This design was run with modified .lib files in place of the original ASAP7 PDK's. Gate delays, capacitances and power were changed (see the excerpt below), so these are not the results of the original ASAP7. The PDK's .lef, .gds and wire RC files are unchanged.

--- src/rtl/simmem_mem_responder.sv ---
// Behavioural far-end memory for the simulated-memory path: binds write beats to
// write addresses in order to produce write responses, and plays out read bursts.
package simmem_pkg;

    localparam int IdWidth        = 4;
    localparam int BurstLenWidth  = 3;
    localparam int DataWidth      = 32;
    localparam int MaxBurstEffLen = 1 << BurstLenWidth;

    typedef struct packed {
        logic [IdWidth-1:0]       id;
        logic [BurstLenWidth-1:0] burst_len;
    } waddr_t;

    typedef struct packed {
        logic [IdWidth-1:0]       id;
        logic [BurstLenWidth-1:0] burst_len;
    } raddr_t;

    typedef struct packed {
        logic [IdWidth-1:0] id;
        logic [1:0]         rsp;
    } wrsp_t;

    typedef struct packed {
        logic [IdWidth-1:0]   id;
        logic [DataWidth-1:0] data;
        logic [1:0]           rsp;
        logic                 last;
    } rdata_t;

    function automatic int unsigned get_effective_burst_len(logic [BurstLenWidth-1:0] burst_len);
        return int'(burst_len) + 1;
    endfunction

endpackage

module simmem_mem_responder
    import simmem_pkg::*;
#(
    parameter int WAddrDepth = 4,
    parameter int RAddrDepth = 4
) (
    input  logic   clk_i,
    input  logic   rst_ni,
    input  waddr_t waddr_i,
    input  logic   waddr_valid_i,
    output logic   waddr_ready_o,
    input  logic   wdata_valid_i,
    output logic   wdata_ready_o,
    input  raddr_t raddr_i,
    input  logic   raddr_valid_i,
    output logic   raddr_ready_o,
    output wrsp_t  wrsp_o,
    output logic   wrsp_valid_o,
    input  logic   wrsp_ready_i,
    output rdata_t rdata_o,
    output logic   rdata_valid_o,
    input  logic   rdata_ready_i
);

    localparam int LenW   = $clog2(MaxBurstEffLen + 1);
    localparam int WPtrW  = $clog2(WAddrDepth);
    localparam int WCntW  = $clog2(WAddrDepth + 1);
    localparam int RPtrW  = $clog2(RAddrDepth);
    localparam int RCntW  = $clog2(RAddrDepth + 1);

    typedef enum logic {RD_IDLE, RD_BURST} rd_state_e;

    logic [IdWidth-1:0] wq_id  [WAddrDepth];
    logic [LenW-1:0]    wq_len [WAddrDepth];
    logic [WPtrW-1:0]   wq_wptr, wq_rptr;
    logic [WCntW-1:0]   wq_cnt;
    logic [LenW-1:0]    wcnt_q;
    logic [IdWidth-1:0] wrsp_id_q;
    logic               wrsp_valid_q;

    logic               w_push, w_pop, w_beat;
    logic [LenW-1:0]    w_sum, w_head_len;

    logic [IdWidth-1:0] rq_id  [RAddrDepth];
    logic [LenW-1:0]    rq_len [RAddrDepth];
    logic [RPtrW-1:0]   rq_wptr, rq_rptr;
    logic [RCntW-1:0]   rq_cnt;
    rd_state_e          rd_state_q;
    logic [IdWidth-1:0] r_id_q;
    logic [LenW-1:0]    r_len_q, r_beat_q;

    logic               r_push, r_pop, r_last, r_hs;

    assign waddr_ready_o = (wq_cnt != WCntW'(WAddrDepth));
    assign wdata_ready_o = (wcnt_q < LenW'(MaxBurstEffLen));
    assign raddr_ready_o = (rq_cnt != RCntW'(RAddrDepth));

    assign w_push     = waddr_valid_i && waddr_ready_o;
    assign w_beat     = wdata_valid_i && wdata_ready_o;
    assign w_sum      = wcnt_q + LenW'(w_beat);
    assign w_head_len = wq_len[wq_rptr];
    // A beat accepted this cycle counts towards completing the head write.
    assign w_pop      = (wq_cnt != '0) && (w_sum >= w_head_len)
                        && (!wrsp_valid_q || wrsp_ready_i);

    always_ff @(posedge clk_i or negedge rst_ni) begin
        if (!rst_ni) begin
            wq_wptr      <= '0;
            wq_rptr      <= '0;
            wq_cnt       <= '0;
            wcnt_q       <= '0;
            wrsp_valid_q <= 1'b0;
        end else begin
            if (w_push) wq_wptr <= wq_wptr + 1'b1;
            if (w_pop)  wq_rptr <= wq_rptr + 1'b1;
            wq_cnt <= wq_cnt + WCntW'(w_push) - WCntW'(w_pop);
            wcnt_q <= w_pop ? (w_sum - w_head_len) : w_sum;
            if (w_pop)             wrsp_valid_q <= 1'b1;
            else if (wrsp_ready_i) wrsp_valid_q <= 1'b0;
        end
    end

    always_ff @(posedge clk_i) begin
        if (w_push) begin
            wq_id[wq_wptr]  <= waddr_i.id;
            wq_len[wq_wptr] <= LenW'(get_effective_burst_len(waddr_i.burst_len));
        end
        if (w_pop) wrsp_id_q <= wq_id[wq_rptr];
    end

    always_comb begin
        wrsp_o    = '0;
        wrsp_o.id = wrsp_id_q;
    end
    assign wrsp_valid_o = wrsp_valid_q;

    assign r_push = raddr_valid_i && raddr_ready_o;
    assign r_last = (r_beat_q == r_len_q - LenW'(1));
    assign r_hs   = (rd_state_q == RD_BURST) && rdata_ready_i;
    // Reloading on the last handshake keeps consecutive bursts bubble-free.
    assign r_pop  = (rq_cnt != '0) && ((rd_state_q == RD_IDLE) || (r_hs && r_last));

    always_ff @(posedge clk_i or negedge rst_ni) begin
        if (!rst_ni) begin
            rq_wptr    <= '0;
            rq_rptr    <= '0;
            rq_cnt     <= '0;
            rd_state_q <= RD_IDLE;
        end else begin
            if (r_push) rq_wptr <= rq_wptr + 1'b1;
            if (r_pop)  rq_rptr <= rq_rptr + 1'b1;
            rq_cnt <= rq_cnt + RCntW'(r_push) - RCntW'(r_pop);
            case (rd_state_q)
                RD_IDLE:  if (r_pop) rd_state_q <= RD_BURST;
                RD_BURST: if (r_hs && r_last && !r_pop) rd_state_q <= RD_IDLE;
                default:  rd_state_q <= RD_IDLE;
            endcase
        end
    end

    always_ff @(posedge clk_i) begin
        if (r_push) begin
            rq_id[rq_wptr]  <= raddr_i.id;
            rq_len[rq_wptr] <= LenW'(get_effective_burst_len(raddr_i.burst_len));
        end
        if (r_pop) begin
            r_id_q   <= rq_id[rq_rptr];
            r_len_q  <= rq_len[rq_rptr];
            r_beat_q <= '0;
        end else if (r_hs && !r_last) begin
            r_beat_q <= r_beat_q + 1'b1;
        end
    end

    always_comb begin
        rdata_o      = '0;
        rdata_o.id   = r_id_q;
        rdata_o.data = DataWidth'(r_beat_q);
        rdata_o.last = r_last;
    end
    assign rdata_valid_o = (rd_state_q == RD_BURST);

    a_wcnt_cap: assert property (@(posedge clk_i) disable iff (!rst_ni)
        wcnt_q <= LenW'(MaxBurstEffLen));
    a_no_valid_in_reset: assert property (@(posedge clk_i)
        !rst_ni |-> (!wrsp_valid_o && !rdata_valid_o));
    a_wrsp_stable: assert property (@(posedge clk_i) disable iff (!rst_ni)
        (wrsp_valid_o && !wrsp_ready_i) |=> (wrsp_valid_o && $stable(wrsp_o)));
    a_rdata_stable: assert property (@(posedge clk_i) disable iff (!rst_ni)
        (rdata_valid_o && !rdata_ready_i) |=> (rdata_valid_o && $stable(rdata_o)));

endmodule

--- config.mk ---
export PLATFORM = asap7
export DESIGN_NAME = simmem_mem_responder
export DESIGN_NICKNAME = d
export VERILOG_FILES = /design/src/rtl/simmem_mem_responder.sv
export SDC_FILE = /design/constraint.sdc
export NUM_CORES = 1
export LEC_CHECK = 0
export ABC_AREA = 1
export BUFFER_PORTS_ARGS = -buffer_cell BUFx2_ASAP7_75t_R
export CORE_MARGIN = 2
export CORE_UTILIZATION = 40
export CORNER = TC
export DETAILED_ROUTE_END_ITERATION = 16
export PLACE_DENSITY = 0.65
export SLEW_MARGIN = 20
export SYNTH_ARGS = -nofsm -noshare
export SYNTH_HDL_FRONTEND = slang
export SYNTH_SLANG_ARGS = --single-unit
export TC_NLDM_LIB_FILES = /design/modified/asap7sc7p5t_AO_RVT_TT_nldm_211120.lib /design/modified/asap7sc7p5t_INVBUF_RVT_TT_nldm_220122.lib /design/modified/asap7sc7p5t_OA_RVT_TT_nldm_211120.lib /design/modified/asap7sc7p5t_SIMPLE_RVT_TT_nldm_211120.lib /design/modified/asap7sc7p5t_SEQ_RVT_TT_nldm_220123.lib
--- constraint.sdc ---
# times in ps, capacitances in fF
create_clock -name clk_i -period 602 [get_ports clk_i]
set_clock_uncertainty 20 [all_clocks]
set_input_delay 30.1 -clock clk_i [delete_from_list [all_inputs] [get_ports clk_i]]
set_output_delay 30.1 -clock clk_i [all_outputs]
set_load 10 [all_outputs]
--- asap7_excerpts/config.mk ---
# From asap7/config.mk (excerpt)
# The design's config.mk overrides what is set with ?=.
export DONT_USE_CELLS          = *x1p*_ASAP7* *xp*_ASAP7*
export DONT_USE_CELLS          += SDF* ICG*
export PLACE_DENSITY ?= 0.60
export MIN_ROUTING_LAYER       ?= M2
export MIN_CLK_ROUTING_LAYER   ?= M4
export MAX_ROUTING_LAYER       ?= M7
--- asap7_excerpts/tech.lef ---
# From asap7/lef/asap7_tech_1x_201209.lef (excerpt)
LAYER M1
  TYPE ROUTING ;
  DIRECTION VERTICAL ;
  PITCH 0.036 ;
  WIDTH 0.018 ;
END M1
LAYER M2
  TYPE ROUTING ;
  DIRECTION HORIZONTAL ;
  WIDTH 0.018 ;
  PITCH 0.045 0.036 ;
END M2
LAYER M3
  TYPE ROUTING ;
  DIRECTION VERTICAL ;
  PITCH 0.036 ;
  WIDTH 0.018 ;
END M3
LAYER M4
  TYPE ROUTING ;
  DIRECTION HORIZONTAL ;
  PITCH 0.048 ;
  WIDTH 0.024 ;
END M4
LAYER M5
  TYPE ROUTING ;
  DIRECTION VERTICAL ;
  PITCH 0.048 ;
  WIDTH 0.024 ;
END M5
LAYER M6
  TYPE ROUTING ;
  DIRECTION HORIZONTAL ;
  PITCH 0.064 ;
  WIDTH 0.032 ;
END M6
LAYER M7
  TYPE ROUTING ;
  DIRECTION VERTICAL ;
  PITCH 0.064 ;
  WIDTH 0.032 ;
  TYPE ROUTING ;
  DIRECTION VERTICAL ;
END M7
# From asap7/lef/asap7sc7p5t_28_R_1x_220121a.lef (excerpt)
SITE asap7sc7p5t
  CLASS CORE ;
  SIZE 0.054 BY 0.270 ;
END asap7sc7p5t
--- asap7_excerpts/setRC.tcl ---
# From asap7/setRC.tcl (excerpt)
# kohm/um and fF/um, for estimates until the routed wires are extracted.
set_layer_rc -layer M2 -resistance 4.62311E-02 -capacitance 1.84542E-01
set_layer_rc -layer M3 -resistance 3.63251E-02 -capacitance 1.53955E-01
set_layer_rc -layer M4 -resistance 2.03083E-02 -capacitance 1.89434E-01
set_layer_rc -layer M5 -resistance 1.93005E-02 -capacitance 1.71593E-01
set_layer_rc -layer M6 -resistance 1.18619E-02 -capacitance 1.76146E-01
set_layer_rc -layer M7 -resistance 1.25311E-02 -capacitance 1.47030E-01
set_wire_rc -signal -resistance 3.23151E-02 -capacitance 1.73323E-01
set_wire_rc -clock -resistance 5.13971E-02 -capacitance 1.44549E-01
--- asap7_excerpts/modified/cells.lib ---
/* modified .lib: these are not the original PDK's values */
/* Excerpt of the modified library that the flow read. It holds, for a selection of cell families,
   the type with the most instances after synthesis of the first run. It also covers part of the
   worst setup path after synthesis of the first run. Delay tables are given for some arcs of that
   path, cut to the rows and columns near its slews and loads. Where several tables fit an arc's
   edges, the slowest sets its delay; tables that set no delay on this path are left out. Further
   tables are examples, with their first few index points only. Units and nominal conditions, the
   same in each file, are given once. Everything else is left out. */
/* /design/modified/asap7sc7p5t_AO_RVT_TT_nldm_211120.lib (modified) */
library (asap7sc7p5t_AO_RVT_TT_nldm_211120) {
  delay_model : table_lookup;
  capacitive_load_unit (1,ff);
  leakage_power_unit : "1pW";
  time_unit : "1ps";
  voltage_unit : "1V";
  input_threshold_pct_fall : 50;
  input_threshold_pct_rise : 50;
  nom_voltage : 0.7;
  output_threshold_pct_fall : 50;
  output_threshold_pct_rise : 50;
  slew_lower_threshold_pct_fall : 10;
  slew_lower_threshold_pct_rise : 10;
  slew_upper_threshold_pct_fall : 90;
  slew_upper_threshold_pct_rise : 90;
  lu_table_template (delay_template_7x7_x1) {
    variable_1 : input_net_transition;
    variable_2 : total_output_net_capacitance;
  }
  power_lut_template (power_template_7x7_x1) {
    variable_1 : input_transition_time;
    variable_2 : total_output_net_capacitance;
  }
  cell (AO21x1_ASAP7_75t_R) {
    area : 0.08748;
    leakage_power () {
      value : 93.4264;
    }
    pin (Y) {
      direction : output;
      function : "(A1 * A2) + (B)";
      timing () {
        related_pin : "B";
        timing_sense : positive_unate;
        timing_type : combinational;
        when : "(!A1 * A2)";
        cell_fall (delay_template_7x7_x1) {
          index_1 ("5, 10, 20");
          index_2 ("0.72, 1.44");
          values ( \
            "20.1857, 23.1454", \
            "21.3966, 24.3566", \
            "23.8789, 26.8191" \
          );
        }
      }
      internal_power () {
        related_pin : "B";
        when : "(!A1 * !A2)";
        rise_power (power_template_7x7_x1) {
          index_1 ("5, 10, 20");
          index_2 ("0.72, 1.44, 2.88");
          values ( \
            "0.141501, 0.147176, 0.151823", \
            "0.135677, 0.141032, 0.145849", \
            "0.12997, 0.134484, 0.140563" \
          );
        }
      }
    }
    pin (A1) {
      direction : input;
      capacitance : 0.611627;
    }
    pin (A2) {
      direction : input;
      capacitance : 0.627022;
    }
    pin (B) {
      direction : input;
      capacitance : 0.627811;
    }
  }
}
/* /design/modified/asap7sc7p5t_INVBUF_RVT_TT_nldm_220122.lib (modified) */
library (asap7sc7p5t_INVBUF_RVT_TT_nldm_211120) {
  lu_table_template (delay_template_7x7_x1) {
    variable_1 : input_net_transition;
    variable_2 : total_output_net_capacitance;
  }
  cell (BUFx2_ASAP7_75t_R) {
    area : 0.0729;
    leakage_power () {
      value : 85.9484;
    }
    pin (Y) {
      direction : output;
      function : "A";
      timing () {
        related_pin : "A";
        timing_sense : positive_unate;
        timing_type : combinational;
        cell_fall (delay_template_7x7_x1) {
          index_1 ("10, 20, 40");
          index_2 ("5.76, 11.52, 23.04");
          values ( \
            "18.8021, 25.1901, 37.644", \
            "21.1302, 27.5855, 40.0332", \
            "25.5458, 31.9594, 44.3518" \
          );
        }
      }
    }
    pin (A) {
      direction : input;
      capacitance : 0.705248;
    }
  }
  cell (INVx1_ASAP7_75t_R) {
    area : 0.04374;
    leakage_power () {
      value : 41.4386;
    }
    pin (Y) {
      direction : output;
      function : "!A";
      timing () {
        related_pin : "A";
        timing_sense : negative_unate;
        timing_type : combinational;
        cell_fall (delay_template_7x7_x1) {
          index_1 ("5, 10, 20, 40, 80");
          index_2 ("0.72, 1.44, 2.88, 5.76");
          values ( \
            "3.72321, 5.20566, 8.10842, 13.9027", \
            "4.78207, 6.29895, 9.19882, 14.9725", \
            "6.26578, 8.29207, 11.4091, 17.1721", \
            "8.22678, 11.05, 15.2416, 21.7304", \
            "10.7617, 14.7051, 20.5819, 29.2283" \
          );
        }
      }
    }
    pin (A) {
      direction : input;
      capacitance : 0.917493;
    }
  }
}
/* /design/modified/asap7sc7p5t_OA_RVT_TT_nldm_211120.lib (modified) */
library (asap7sc7p5t_OA_RVT_TT_nldm_211120) {
  lu_table_template (delay_template_7x7_x1) {
    variable_1 : input_net_transition;
    variable_2 : total_output_net_capacitance;
  }
  cell (OA21x2_ASAP7_75t_R) {
    area : 0.10206;
    leakage_power () {
      value : 106.693;
    }
    pin (Y) {
      direction : output;
      function : "(A1 * B) + (A2 * B)";
    }
    pin (A1) {
      direction : input;
      capacitance : 0.576871;
    }
    pin (A2) {
      direction : input;
      capacitance : 0.608287;
    }
    pin (B) {
      direction : input;
      capacitance : 0.59556;
    }
  }
  cell (OAI21x1_ASAP7_75t_R) {
    area : 0.11664;
    pin (Y) {
      direction : output;
      function : "(!A1 * !A2) + (!B)";
      timing () {
        related_pin : "B";
        timing_sense : negative_unate;
        timing_type : combinational;
        when : "(!A1 * A2)";
        cell_rise (delay_template_7x7_x1) {
          index_1 ("10, 20");
          index_2 ("0.72, 1.44, 2.88");
          values ( \
            "4.63754, 5.62748, 7.40613", \
            "6.13684, 7.48867, 9.69186" \
          );
        }
      }
    }
    pin (A1) {
      direction : input;
      capacitance : 1.1569;
    }
    pin (A2) {
      direction : input;
      capacitance : 0.990597;
    }
    pin (B) {
      direction : input;
      capacitance : 1.30072;
    }
  }
}
/* /design/modified/asap7sc7p5t_SIMPLE_RVT_TT_nldm_211120.lib (modified) */
library (asap7sc7p5t_SIMPLE_RVT_TT_nldm_211120) {
  lu_table_template (delay_template_7x7_x1) {
    variable_1 : input_net_transition;
    variable_2 : total_output_net_capacitance;
  }
  power_lut_template (power_template_7x7_x1) {
    variable_1 : input_transition_time;
    variable_2 : total_output_net_capacitance;
  }
  cell (AND3x1_ASAP7_75t_R) {
    area : 0.08748;
    leakage_power () {
      value : 43.3268;
    }
    pin (Y) {
      direction : output;
      function : "(A * B * C)";
      timing () {
        related_pin : "A";
        timing_sense : positive_unate;
        timing_type : combinational;
        cell_rise (delay_template_7x7_x1) {
          index_1 ("5, 10, 20");
          index_2 ("0.72, 1.44");
          values ( \
            "17.9606, 21.0622", \
            "19.0232, 22.1635", \
            "21.3734, 24.4235" \
          );
        }
      }
    }
    pin (A) {
      direction : input;
      capacitance : 0.778477;
    }
    pin (B) {
      direction : input;
      capacitance : 0.72998;
    }
    pin (C) {
      direction : input;
      capacitance : 0.729023;
    }
  }
  cell (FAx1_ASAP7_75t_R) {
    area : 0.20412;
    leakage_power () {
      value : 84.8756;
    }
    pin (CON) {
      direction : output;
      function : "(!A * !B) + (!A * !CI) + (!B * !CI)";
      timing () {
        related_pin : "CI";
        timing_sense : negative_unate;
        timing_type : combinational;
        when : "(!A * B)";
        cell_rise (delay_template_7x7_x1) {
          index_1 ("5, 10, 20");
          index_2 ("2.88, 5.76");
          values ( \
            "23.6147, 38.5461", \
            "24.6233, 39.6948", \
            "26.6625, 41.7074" \
          );
        }
      }
    }
    pin (SN) {
      direction : output;
      function : "(A * B * !CI) + (A * !B * CI) + (!A * B * CI) + (!A * !B * !CI)";
    }
    pin (A) {
      direction : input;
      capacitance : 1.8635;
    }
    pin (B) {
      direction : input;
      capacitance : 2.03664;
    }
    pin (CI) {
      direction : input;
      capacitance : 1.52435;
    }
  }
  cell (NAND2x1_ASAP7_75t_R) {
    area : 0.08748;
    leakage_power () {
      value : 43.793;
    }
    pin (Y) {
      direction : output;
      function : "(!A) + (!B)";
      timing () {
        related_pin : "B";
        timing_sense : negative_unate;
        timing_type : combinational;
        cell_rise (delay_template_7x7_x1) {
          index_1 ("10, 20");
          index_2 ("1.44, 2.88, 5.76");
          values ( \
            "9.74476, 14.0913, 22.6382", \
            "12.4171, 16.7621, 25.2713" \
          );
        }
      }
      internal_power () {
        related_pin : "B";
        rise_power (power_template_7x7_x1) {
          index_1 ("5, 10, 20");
          index_2 ("0.72, 1.44");
          values ( \
            "0.232674, 0.24193", \
            "0.22352, 0.230772", \
            "0.214465, 0.219983" \
          );
        }
      }
    }
    pin (A) {
      direction : input;
      capacitance : 1.03969;
    }
    pin (B) {
      direction : input;
      capacitance : 1.03985;
    }
  }
  cell (NOR2x1_ASAP7_75t_R) {
    area : 0.08748;
    leakage_power () {
      value : 47.5964;
    }
    pin (Y) {
      direction : output;
      function : "(!A * !B)";
      timing () {
        related_pin : "B";
        timing_sense : negative_unate;
        timing_type : combinational;
        cell_rise (delay_template_7x7_x1) {
          index_1 ("5, 10");
          index_2 ("0.72, 1.44, 2.88");
          values ( \
            "6.57594, 8.93032, 13.4942", \
            "7.77076, 10.1835, 14.6979" \
          );
        }
      }
    }
    pin (A) {
      direction : input;
      capacitance : 1.26171;
    }
    pin (B) {
      direction : input;
      capacitance : 1.28165;
    }
  }
  cell (OR3x1_ASAP7_75t_R) {
    area : 0.08748;
    leakage_power () {
      value : 44.4539;
    }
    pin (Y) {
      direction : output;
      function : "(A) + (B) + (C)";
      timing () {
        related_pin : "A";
        timing_sense : positive_unate;
        timing_type : combinational;
        cell_rise (delay_template_7x7_x1) {
          index_1 ("5, 10, 20");
          index_2 ("0.72, 1.44");
          values ( \
            "12.7725, 15.7104", \
            "14.3812, 17.3135", \
            "17.1412, 20.0806" \
          );
        }
      }
    }
    pin (A) {
      direction : input;
      capacitance : 0.65066;
    }
    pin (B) {
      direction : input;
      capacitance : 0.608368;
    }
    pin (C) {
      direction : input;
      capacitance : 0.608683;
    }
  }
  cell (TIEHIx1_ASAP7_75t_R) {
    area : 0.04374;
    leakage_power () {
      value : 0.359502;
    }
    pin (H) {
      direction : output;
      function : "1";
    }
  }
  cell (XOR2x2_ASAP7_75t_R) {
    area : 0.16038;
    leakage_power () {
      value : 193.829;
    }
    pin (Y) {
      direction : output;
      function : "(A * !B) + (!A * B)";
      timing () {
        related_pin : "A";
        timing_sense : negative_unate;
        timing_type : combinational;
        when : "B";
        cell_rise (delay_template_7x7_x1) {
          index_1 ("5, 10");
          index_2 ("1.44, 2.88");
          values ( \
            "18.3348, 20.5075", \
            "19.2649, 21.4337" \
          );
        }
      }
    }
    pin (A) {
      direction : input;
      capacitance : 1.23392;
    }
    pin (B) {
      direction : input;
      capacitance : 1.30252;
    }
  }
}
/* /design/modified/asap7sc7p5t_SEQ_RVT_TT_nldm_220123.lib (modified) */
library (asap7sc7p5t_SEQ_RVT_TT_nldm_220123) {
  lu_table_template (delay_template_7x7) {
    variable_1 : input_net_transition;
    variable_2 : total_output_net_capacitance;
  }
  power_lut_template (passive_power_template_7x1) {
    variable_1 : input_transition_time;
  }
  cell (DFFASRHQNx1_ASAP7_75t_R) {
    area : 0.37908;
    pin (QN) {
      direction : output;
      function : "IQN";
      timing () {
        related_pin : "CLK";
        timing_sense : non_unate;
        timing_type : rising_edge;
        cell_rise (delay_template_7x7) {
          index_1 ("5, 10, 20");
          index_2 ("2.88, 5.76, 11.52");
          values ( \
            "48.1012, 58.5404, 76.5064", \
            "49.3805, 59.8204, 77.7866", \
            "51.8695, 62.3058, 80.287" \
          );
        }
      }
    }
    pin (CLK) {
      direction : input;
      capacitance : 0.509189;
    }
    pin (D) {
      direction : input;
      capacitance : 0.617847;
    }
    pin (RESETN) {
      direction : input;
      capacitance : 0.813769;
    }
    pin (SETN) {
      direction : input;
      capacitance : 1.1874;
    }
    ff (IQN,IQNN) {
      clear : "!SETN";
      clocked_on : "CLK";
      next_state : "!D";
      preset : "!RESETN";
    }
  }
  cell (DFFHQNx1_ASAP7_75t_R) {
    area : 0.2916;
    leakage_power () {
      value : 158.519;
    }
    pin (QN) {
      direction : output;
      function : "IQN";
    }
    pin (CLK) {
      direction : input;
      capacitance : 0.52221;
      internal_power () {
        when : "(!D * !QN)";
        fall_power (passive_power_template_7x1) {
          index_1 ("5, 10");
          values ( \
            "0.786157, 0.781455" \
          );
        }
      }
    }
    pin (D) {
      direction : input;
      capacitance : 0.614704;
    }
    ff (IQN,IQNN) {
      clocked_on : "CLK";
      next_state : "!D";
    }
  }
}
(results with the modified .lib)
# Use of the excerpt's cells after synthesis of the first run
[synth_cell_usage] lib_cell="INVx1" n=93 total_area_um2=4.068
[synth_cell_usage] lib_cell="DFFHQNx1" n=80 total_area_um2=23.328
[synth_cell_usage] lib_cell="NAND2x1" n=72 total_area_um2=6.299
[synth_cell_usage] lib_cell="AO21x1" n=71 total_area_um2=6.211
[synth_cell_usage] lib_cell="NOR2x1" n=62 total_area_um2=5.424
[synth_cell_usage] lib_cell="BUFx2" n=47 total_area_um2=3.426
[synth_cell_usage] lib_cell="OA21x2" n=35 total_area_um2=3.572
[synth_cell_usage] lib_cell="XOR2x2" n=27 total_area_um2=4.330
[synth_cell_usage] lib_cell="OAI21x1" n=21 total_area_um2=2.449
[synth_cell_usage] lib_cell="DFFASRHQNx1" n=20 total_area_um2=7.582
[synth_cell_usage] lib_cell="AND3x1" n=8 total_area_um2=0.700
[synth_cell_usage] lib_cell="FAx1" n=4 total_area_um2=0.816
[synth_cell_usage] lib_cell="OR3x1" n=4 total_area_um2=0.350
[synth_cell_usage] lib_cell="TIEHIx1" n=1 total_area_um2=0.044
[synth_cell_usage] lib_cell="types not in the excerpt (18)" n=60 total_area_um2=7.582
[synth_cell_usage] lib_cell="all cells" n=605 total_area_um2=76.180

# Slew, load and delay along the worst setup path after synthesis of the first run
# Ideal clock, no wire load.
[synth_launch] path_kind="reg2reg" launch_clock_arrival_ps=0.0
[synth_arcs] lib_cell="DFFASRHQNx1" arc="CLK->QN" edges="rise->rise" input_slew_ps=0.0 load_cap_fF=4.97 arc_delay_ps=54.4 t_out_ps=54.4
[synth_arcs] lib_cell="INVx1" arc="A->Y" edges="rise->fall" input_slew_ps=42.0 load_cap_fF=4.47 arc_delay_ps=19.1 t_out_ps=73.6
[synth_arcs] lib_cell="BUFx2" arc="A->Y" edges="fall->fall" input_slew_ps=23.3 load_cap_fF=7.79 arc_delay_ps=24.1 t_out_ps=97.7
[synth_arcs] lib_cell="AO21x1" arc="A1->Y" edges="fall->fall" input_slew_ps=20.1 load_cap_fF=0.63 arc_delay_ps=23.3 t_out_ps=121.0
[synth_arcs] lib_cell="AO21x1" arc="B->Y" edges="fall->fall" input_slew_ps=9.1 load_cap_fF=1.04 arc_delay_ps=22.5 t_out_ps=143.5
[synth_arcs] lib_cell="NAND2x1" arc="B->Y" edges="fall->rise" input_slew_ps=11.6 load_cap_fF=2.08 arc_delay_ps=12.1 t_out_ps=155.6
[synth_arcs] lib_cell="NAND2x1" arc="B->Y" edges="rise->fall" input_slew_ps=18.7 load_cap_fF=1.52 arc_delay_ps=9.6 t_out_ps=165.2
[synth_arcs] lib_cell="FAx1" arc="CI->CON" edges="fall->rise" input_slew_ps=11.3 load_cap_fF=4.08 arc_delay_ps=31.2 t_out_ps=196.4
[synth_arcs] lib_cell="INVx1" arc="A->Y" edges="rise->fall" input_slew_ps=58.6 load_cap_fF=1.30 arc_delay_ps=12.1 t_out_ps=208.5
[synth_arcs] lib_cell="OAI21x1" arc="B->Y" edges="fall->rise" input_slew_ps=13.5 load_cap_fF=0.92 arc_delay_ps=5.5 t_out_ps=214.0
[synth_arcs] lib_cell="INVx1" arc="A->Y" edges="rise->fall" input_slew_ps=10.9 load_cap_fF=0.99 arc_delay_ps=5.5 t_out_ps=219.5
[synth_arcs] lib_cell="OAI21x1" arc="A2->Y" edges="fall->rise" input_slew_ps=6.0 load_cap_fF=0.92 arc_delay_ps=6.9 t_out_ps=226.4
[synth_arcs] lib_cell="INVx1" arc="A->Y" edges="rise->fall" input_slew_ps=9.7 load_cap_fF=0.99 arc_delay_ps=5.3 t_out_ps=231.7
[synth_arcs] lib_cell="OAI21x1" arc="A2->Y" edges="fall->rise" input_slew_ps=5.8 load_cap_fF=5.01 arc_delay_ps=16.6 t_out_ps=248.4
[synth_arcs] lib_cell="XNOR2x2" arc="B->Y" edges="rise->fall" input_slew_ps=30.5 load_cap_fF=2.51 arc_delay_ps=24.5 t_out_ps=272.9
[synth_arcs] lib_cell="NOR2x1" arc="B->Y" edges="fall->rise" input_slew_ps=8.9 load_cap_fF=1.52 arc_delay_ps=10.2 t_out_ps=283.1
[synth_arcs] lib_cell="FAx1" arc="CI->CON" edges="rise->fall" input_slew_ps=16.6 load_cap_fF=1.29 arc_delay_ps=14.0 t_out_ps=297.1
[synth_arcs] lib_cell="XOR2x2" arc="B->Y" edges="fall->fall" input_slew_ps=21.5 load_cap_fF=1.23 arc_delay_ps=17.2 t_out_ps=314.3
[synth_arcs] lib_cell="XOR2x2" arc="A->Y" edges="fall->rise" input_slew_ps=6.5 load_cap_fF=0.62 arc_delay_ps=17.4 t_out_ps=331.7
[synth_path_end] arrival_ps=331.7 required_time_ps=568.5 setup_slack_ps=236.8

(results with the modified .lib)
==> reports/qor.yml, run 1 <==
critical_path:
  reg2reg_depth: 18
  end_kind: "flop"
  r2r-start: "wq_rptr[1]$_DFFE_PN0P_"
  crit_end: "wq_cnt[2]$_DFF_PN0_"
  cp_max_fo: 23
  startpoint: "wq_rptr[1]$_DFFE_PN0P_"
  arrival_ps: 438
  regToRegSetupSlack_ps: 179
  rr_endpoint: "wq_cnt[2]$_DFF_PN0_"
  cp.required_ps: 617
  startpoint_type: "flop"
  path_class: "reg -> reg"
grt:
  grt_max_degree: 33
  grt_pass1_wl_mm: 2.10
  grt-ovfl-total: 0
  track_usage: 0.0495
  first_global_vias: 4481
placement:
  hpwl_um: 962
  port_buffers: 38
  gp_congestion: 0.545
routing:
  dr_wl_m4_um: 68
  ant_nets: 0
  vias: 4730
  via_per_inst: 5.89
  route.detailed.drc: 0
  wl_m3_um: 619
  routed_wirelength_mm: 1.28
  wl_m2_um: 541
  drtPass1Iterations: 4
  first_iter_violations: 83
  wire_per_inst_um: 1.59
final_layout:
  layout_commonest_cell: "INVx1"
  fin_nets: 723
  drive_gt1_frac: 0.286
  most-common-layout-cells: "INVx1, BUFx2, DFFHQNx1"
  areaGrowthSynthToFinish_pct: 11.9
  diodes: 0
sta:
  finalSetupViolCount: 0
  hold_viol: 0
  fin_tns_setup_ps: 0
  worstMarginPinSlew_ps: 230
  slew_headroom: 0.283
  slew_viol_final: 0
  rsz0062_at_grt: "false"
  fmax_mhz: 2360
  whs_ps: 3.07
  post-route-period-util: 0.703
  period_needed_ps: 423
floorplan:
  die_x_um: 17.8
  fp.coreArea_sq_um: 185
  start_util: 0.411
  dieArea_sq_um: 317
  io_pins: 71
  die_h_um: 17.8
  num_rows: 50
synthesis:
  synth_top_cell_by_area: "DFFHQNx1"
  syn_area_sq_um: 76.2
  synth_cells: 605
  yosysSeqAreaShare: 0.406
  yosysWarnings: 1
  synth_cell_type_count: 32
  synth_area_leaders: "DFFHQNx1, DFFASRHQNx1, NAND2x1, AO21x1, NOR2x1"
  synth.avg_cell_area_sq_um: 0.126
  ys_ff_latch: 100
  synth_top_area_frac: 0.306
cts:
  cts_buffer_depth: 2
  cts_tree: "done"
  cts-resized-gates: 0
  path_clk_slew_ps: 22
  clkLatencyLatePin_ps: 46
  numCtsBuffers: 9
  cts_max_level: 3
  cts_root_buf: "BUFx4"
  clock-sinks: 100
run:
  drv_cap: 0
pwr:
  vdd_drop_max_v: 0.00470
  powerDensity_nw_per_um2: 18300
  p_total_mw: 1.56
  leakage_nw: 41.9
worst_hold_path:
  hold_class: "in -> reg"
outcome:
  outcome: "complete, no violations"
[repair_timing]
action | 4_1_cts | 5_1_grt
hold buffers | 50 | 1
setup buffers | 0 | 0
hold endpoints to repair | 64 | 1
[layer usage]
| layer | GRT usage | vias up | share of wire |
|---|---|---|---|
| M1 | - | 1968 | - |
| M2 | 0.113 | 2522 | 0.42 |
| M3 | 0.0967 | 179 | 0.48 |
| M4 | 0.0143 | 61 | 0.053 |
| M5 | 0.0176 | 0 | 0.038 |
| M6 | 0 | 0 | 0 |
| M7 | 0 | - | 0 |
[power by group]
part           internal [mW]  switching, mW
Clock                 0.0728         0.0811
Combinational          0.424          0.375
Sequential             0.510         0.0987
Total                   1.01          0.555
[worst min-delay path by stage]
stage,startpoint,endpoint,slack [ps],cells past startpoint
2_1_floorplan,rst_ni,rdata_valid_o$_DFF_PN0_,-6,0
3_3_place_gp,wrsp_id_q[3]$_DFFE_PP_,wrsp_id_q[3]$_DFFE_PP_,18,1
3_5_place_dp,wrsp_id_q[3]$_DFFE_PP_,wrsp_id_q[3]$_DFFE_PP_,18,1
4_1_cts,wdata_valid_i,wcnt_q[0]$_DFF_PN0_,0.9,4
5_1_grt,wdata_valid_i,wcnt_q[0]$_DFF_PN0_,0.9,4
6_report,wdata_valid_i,wcnt_q[0]$_DFF_PN0_,3,4
[kinds of logic (layout without fill, tap and decap cells)]
group,Yosys count,count (layout),share of synthesized area
flip-flops,100,100,0.406
other,2,52,0.00115
XOR/XNOR,35,35,0.0737
buffers and inverters,152,200,0.114
AO/OA/AOI/OAI,150,150,0.196
AND/OR/NAND/NOR,162,162,0.198
adder cells (fa/ha/maj),4,4,0.0107
[sequential cells by signal (all words and copies together) (netlist names), 3 cells and up]
signal / flops
wq_len: 16
wcnt_q: 4
r_id_q: 4
r_beat_q: 4
wq_id: 16
wq_cnt: 3
wrsp_id_q: 4
rq_cnt: 3
r_len_q: 4
rq_len: 16
rq_id: 16
[cell type report]
| cell class | instances | area [sq um] |
|---|---|---|
| clock buffers | 11 | 1.50 |
| flip-flops and latches | 100 | 30.9 |
| well taps | 100 | 2.92 |
| inverters | 94 | 4.13 |
| tie cells | 52 | 2.27 |
| clock inverters | 5 | 0.467 |
| fillers | 968 | 99.9 |
| repair buffers | 90 | 6.58 |
| multi-input cells | 351 | 36.5 |
[cells in the mapped netlist]
cell,n
AND2x2,1
AND3x1,8
AO21x1,71
AO21x2,2
AO32x1,1
AOI21x1,9
BUFx2,47
BUFx3,6
BUFx4f,3
BUFx6f,2
DFFASRHQNx1,20
DFFHQNx1,80
FAx1,4
INVx1,93
INVx2,1
NAND2x1,72
NAND2x2,7
NAND3x1,2
NOR2x1,62
NOR2x2,2
NOR3x1,1
OA211x2,9
OA21x2,35
OAI21x1,21
OAI22x1,2
OR2x2,1
OR2x6,2
OR3x1,4
TIEHIx1,1
TIELOx1,1
XNOR2x2,8
XOR2x2,27
[critical path: stages, from the launching register on]
cell,delay [ps]
DFFASRHQNx1,43
BUFx3,28
INVx1,38
AO21x1,33
AO21x1,24
NAND2x1,13
NAND2x1,10
FAx1,32
INVx1,13
OAI21x1,6
INVx1,6
OAI21x1,7
INVx1,5
OAI21x1,38
INVx2,24
NAND2x1,17
FAx1,16
XOR2x2,17
XOR2x2,18
[metrics by stage]
step | util | std cells | setup WS [ps] | instance area, sq um
2_1_floorplan | - | 655 | 237 | 78.4
3_3_place_gp | 0.430 | 736 | 186 | 79.5
3_5_place_dp | 0.430 | 736 | 179 | 79.5
4_1_cts | 0.460 | 802 | 177 | 85.2
5_1_grt | 0.460 | 803 | 157 | 85.2
6_report | 0.460 | 803 | 179 | 85.2
No activity file was read; power rests on OpenSTA's default activity.
==> run 2: changes to the inputs <==
Clock period 602 ps to 410 ps, I/O delays scaled along.
(results with the modified .lib)
==> reports/qor.yml, run 2 (same netlist as run 1, synthesis figures left out) <==
critical_path:
  r2r-start: "wq_rptr[1]$_DFFE_PN0P_"
  cp.required_ps: 423
  startpoint: "wq_rptr[1]$_DFFE_PN0P_"
  startpoint_type: "flop"
  rr_endpoint: "wq_cnt[2]$_DFF_PN0_"
  regToRegSetupSlack_ps: 38
  cp_max_fo: 22
  reg2reg_depth: 17
  arrival_ps: 385
  end_kind: "flop"
  path_class: "reg -> reg"
  crit_end: "wq_cnt[2]$_DFF_PN0_"
final_layout:
  stdcell_area_sq_um: 87.2
  layout_commonest_cell: "BUFx2"
  multi_input_area_sq_um: 36.5
  fin_nets: 746
  areaGrowthSynthToFinish_pct: 14.5
  register_area_sq_um: 30.9
  stdcell_count: 826
  drive_gt1_frac: 0.307
  fill_cells: 954
  diodes: 0
  most-common-layout-cells: "BUFx2, INVx1, DFFHQNx1"
sta:
  fmax_mhz: 2690
  worst_slack_ps: 38.5
  hold_viol: 0
  post-route-period-util: 0.906
  slew_headroom: 0.394
  period_needed_ps: 372
  finalSetupViolCount: 0
  rsz0062_at_grt: "false"
  worstMarginPinSlew_ps: 194
  slew_viol_final: 0
  fin_tns_setup_ps: 0
cts:
  cts_max_level: 3
  cts-resized-gates: 0
  postCtsHoldBufs: 69
  numCtsBuffers: 9
  cts_buffer_depth: 2
  clkLatencyLatePin_ps: 47
  cts_root_buf: "BUFx4"
  clock-sinks: 100
  postCtsSetupBuffers: 0
  cts_tree: "done"
  path_clk_slew_ps: 23
floorplan:
  die_h_um: 17.8
  dieArea_sq_um: 317
  start_util: 0.411
  io_pins: 71
  fp.coreArea_sq_um: 185
  num_rows: 50
  die_x_um: 17.8
pwr:
  leakage_nw: 43.3
  powerDensity_nw_per_um2: 26800
  p_total_mw: 2.34
  vdd_drop_max_v: 0.00683
grt:
  track_usage: 0.0514
  first_global_vias: 4741
  grt_pass1_wl_mm: 2.19
  grt-ovfl-total: 0
  grt_max_degree: 27
run:
  drv_cap: 0
placement:
  dp_slack_ps: 41.8
  dp_cells: 741
  dpl-instance-area_sq_um: 80.0
  hpwl_um: 973
  port_buffers: 38
  gp_congestion: 0.544
routing:
  dr_wl_m4_um: 70
  routed_wirelength_mm: 1.32
  wl_m3_um: 648
  ant_nets: 0
  via_per_inst: 5.80
  drtPass1Iterations: 3
  wl_m2_um: 554
  first_iter_violations: 64
  route.detailed.drc: 0
  wire_per_inst_um: 1.59
  highest_layer: "M5"
  vias: 4793
worst_hold_path:
  hold_class: "in -> async"
outcome:
  outcome: "complete, no violations"
==> run 2: cell count changes in the layout (fill, tap and decap cells not counted), sizes merged <==
cell / change
BUF: +23
==> run 2: final cells by class <==
type | count | area share
Sequential cell | 100 | 0.354
Clock inverter | 5 | 0.00485
Clock buffer | 11 | 0.0206
Tap cell | 100 | 0.0334
Multi-Input combinational cell | 351 | 0.418
Timing Repair Buffer | 113 | 0.0954
Tie cell | 52 | 0.0261
Inverter | 94 | 0.0473
==> run 2: worst max-delay path: stages (launching register included) <==
cell         delay (ps)
DFFASRHQNx1          49
BUFx3                28
AO21x1               27
AO21x1               23
NAND2x1              15
NAND2x1              10
FAx1                 33
INVx1                13
OAI21x1               6
INVx1                 6
OAI21x1               7
INVx1                 6
OAI21x1              26
XNOR2x2              27
NOR2x1               11
FAx1                 15
XOR2x2               18
XOR2x2               18
==> run 2: report_power, final <==
group	internal (mW)	switching, mW	total [mW]
Clock	0.130	0.119	0.249
Sequential	0.749	0.139	0.889
Combinational	0.641	0.564	1.20
Total	1.52	0.822	2.34
==> run 2: worst min-delay path by stage <==
stage / start / end / slack [ps] / cells past startpoint
after floorplan: rst_ni / rdata_valid_o$_DFF_PN0_ / -15 / 0
after global placement: wrsp_ready_i / wrsp_valid_o$_DFFE_PN0P_ / 9 / 2
after detailed placement: wrsp_ready_i / wrsp_valid_o$_DFFE_PN0P_ / 10 / 2
after CTS: rst_ni / wq_rptr[0]$_DFFE_PN0P_ / 0.4 / 5
after global routing: raddr_i[6] / rq_id[3][3]$_DFFE_PP_ / 0.3 / 5
final: rst_ni / rq_wptr[0]$_DFFE_PN0P_ / 1 / 5
==> run 2: per-layer routing <==
metal	GRT usage	up-vias
M4	0.0145	57
M5	0.0157	0
M6	0	0
M3	0.105	158
M1	-	2014
M7	0	-
M2	0.114	2564
==> run 2: through the flow <==
stage	hold slack, ps	utilization
global route	0.350	0.471
floorplan	-15.2	-
detailed placement	9.63	0.432
CTS	0.417	0.471
global placement	9.46	0.432
finish	1.30	0.471
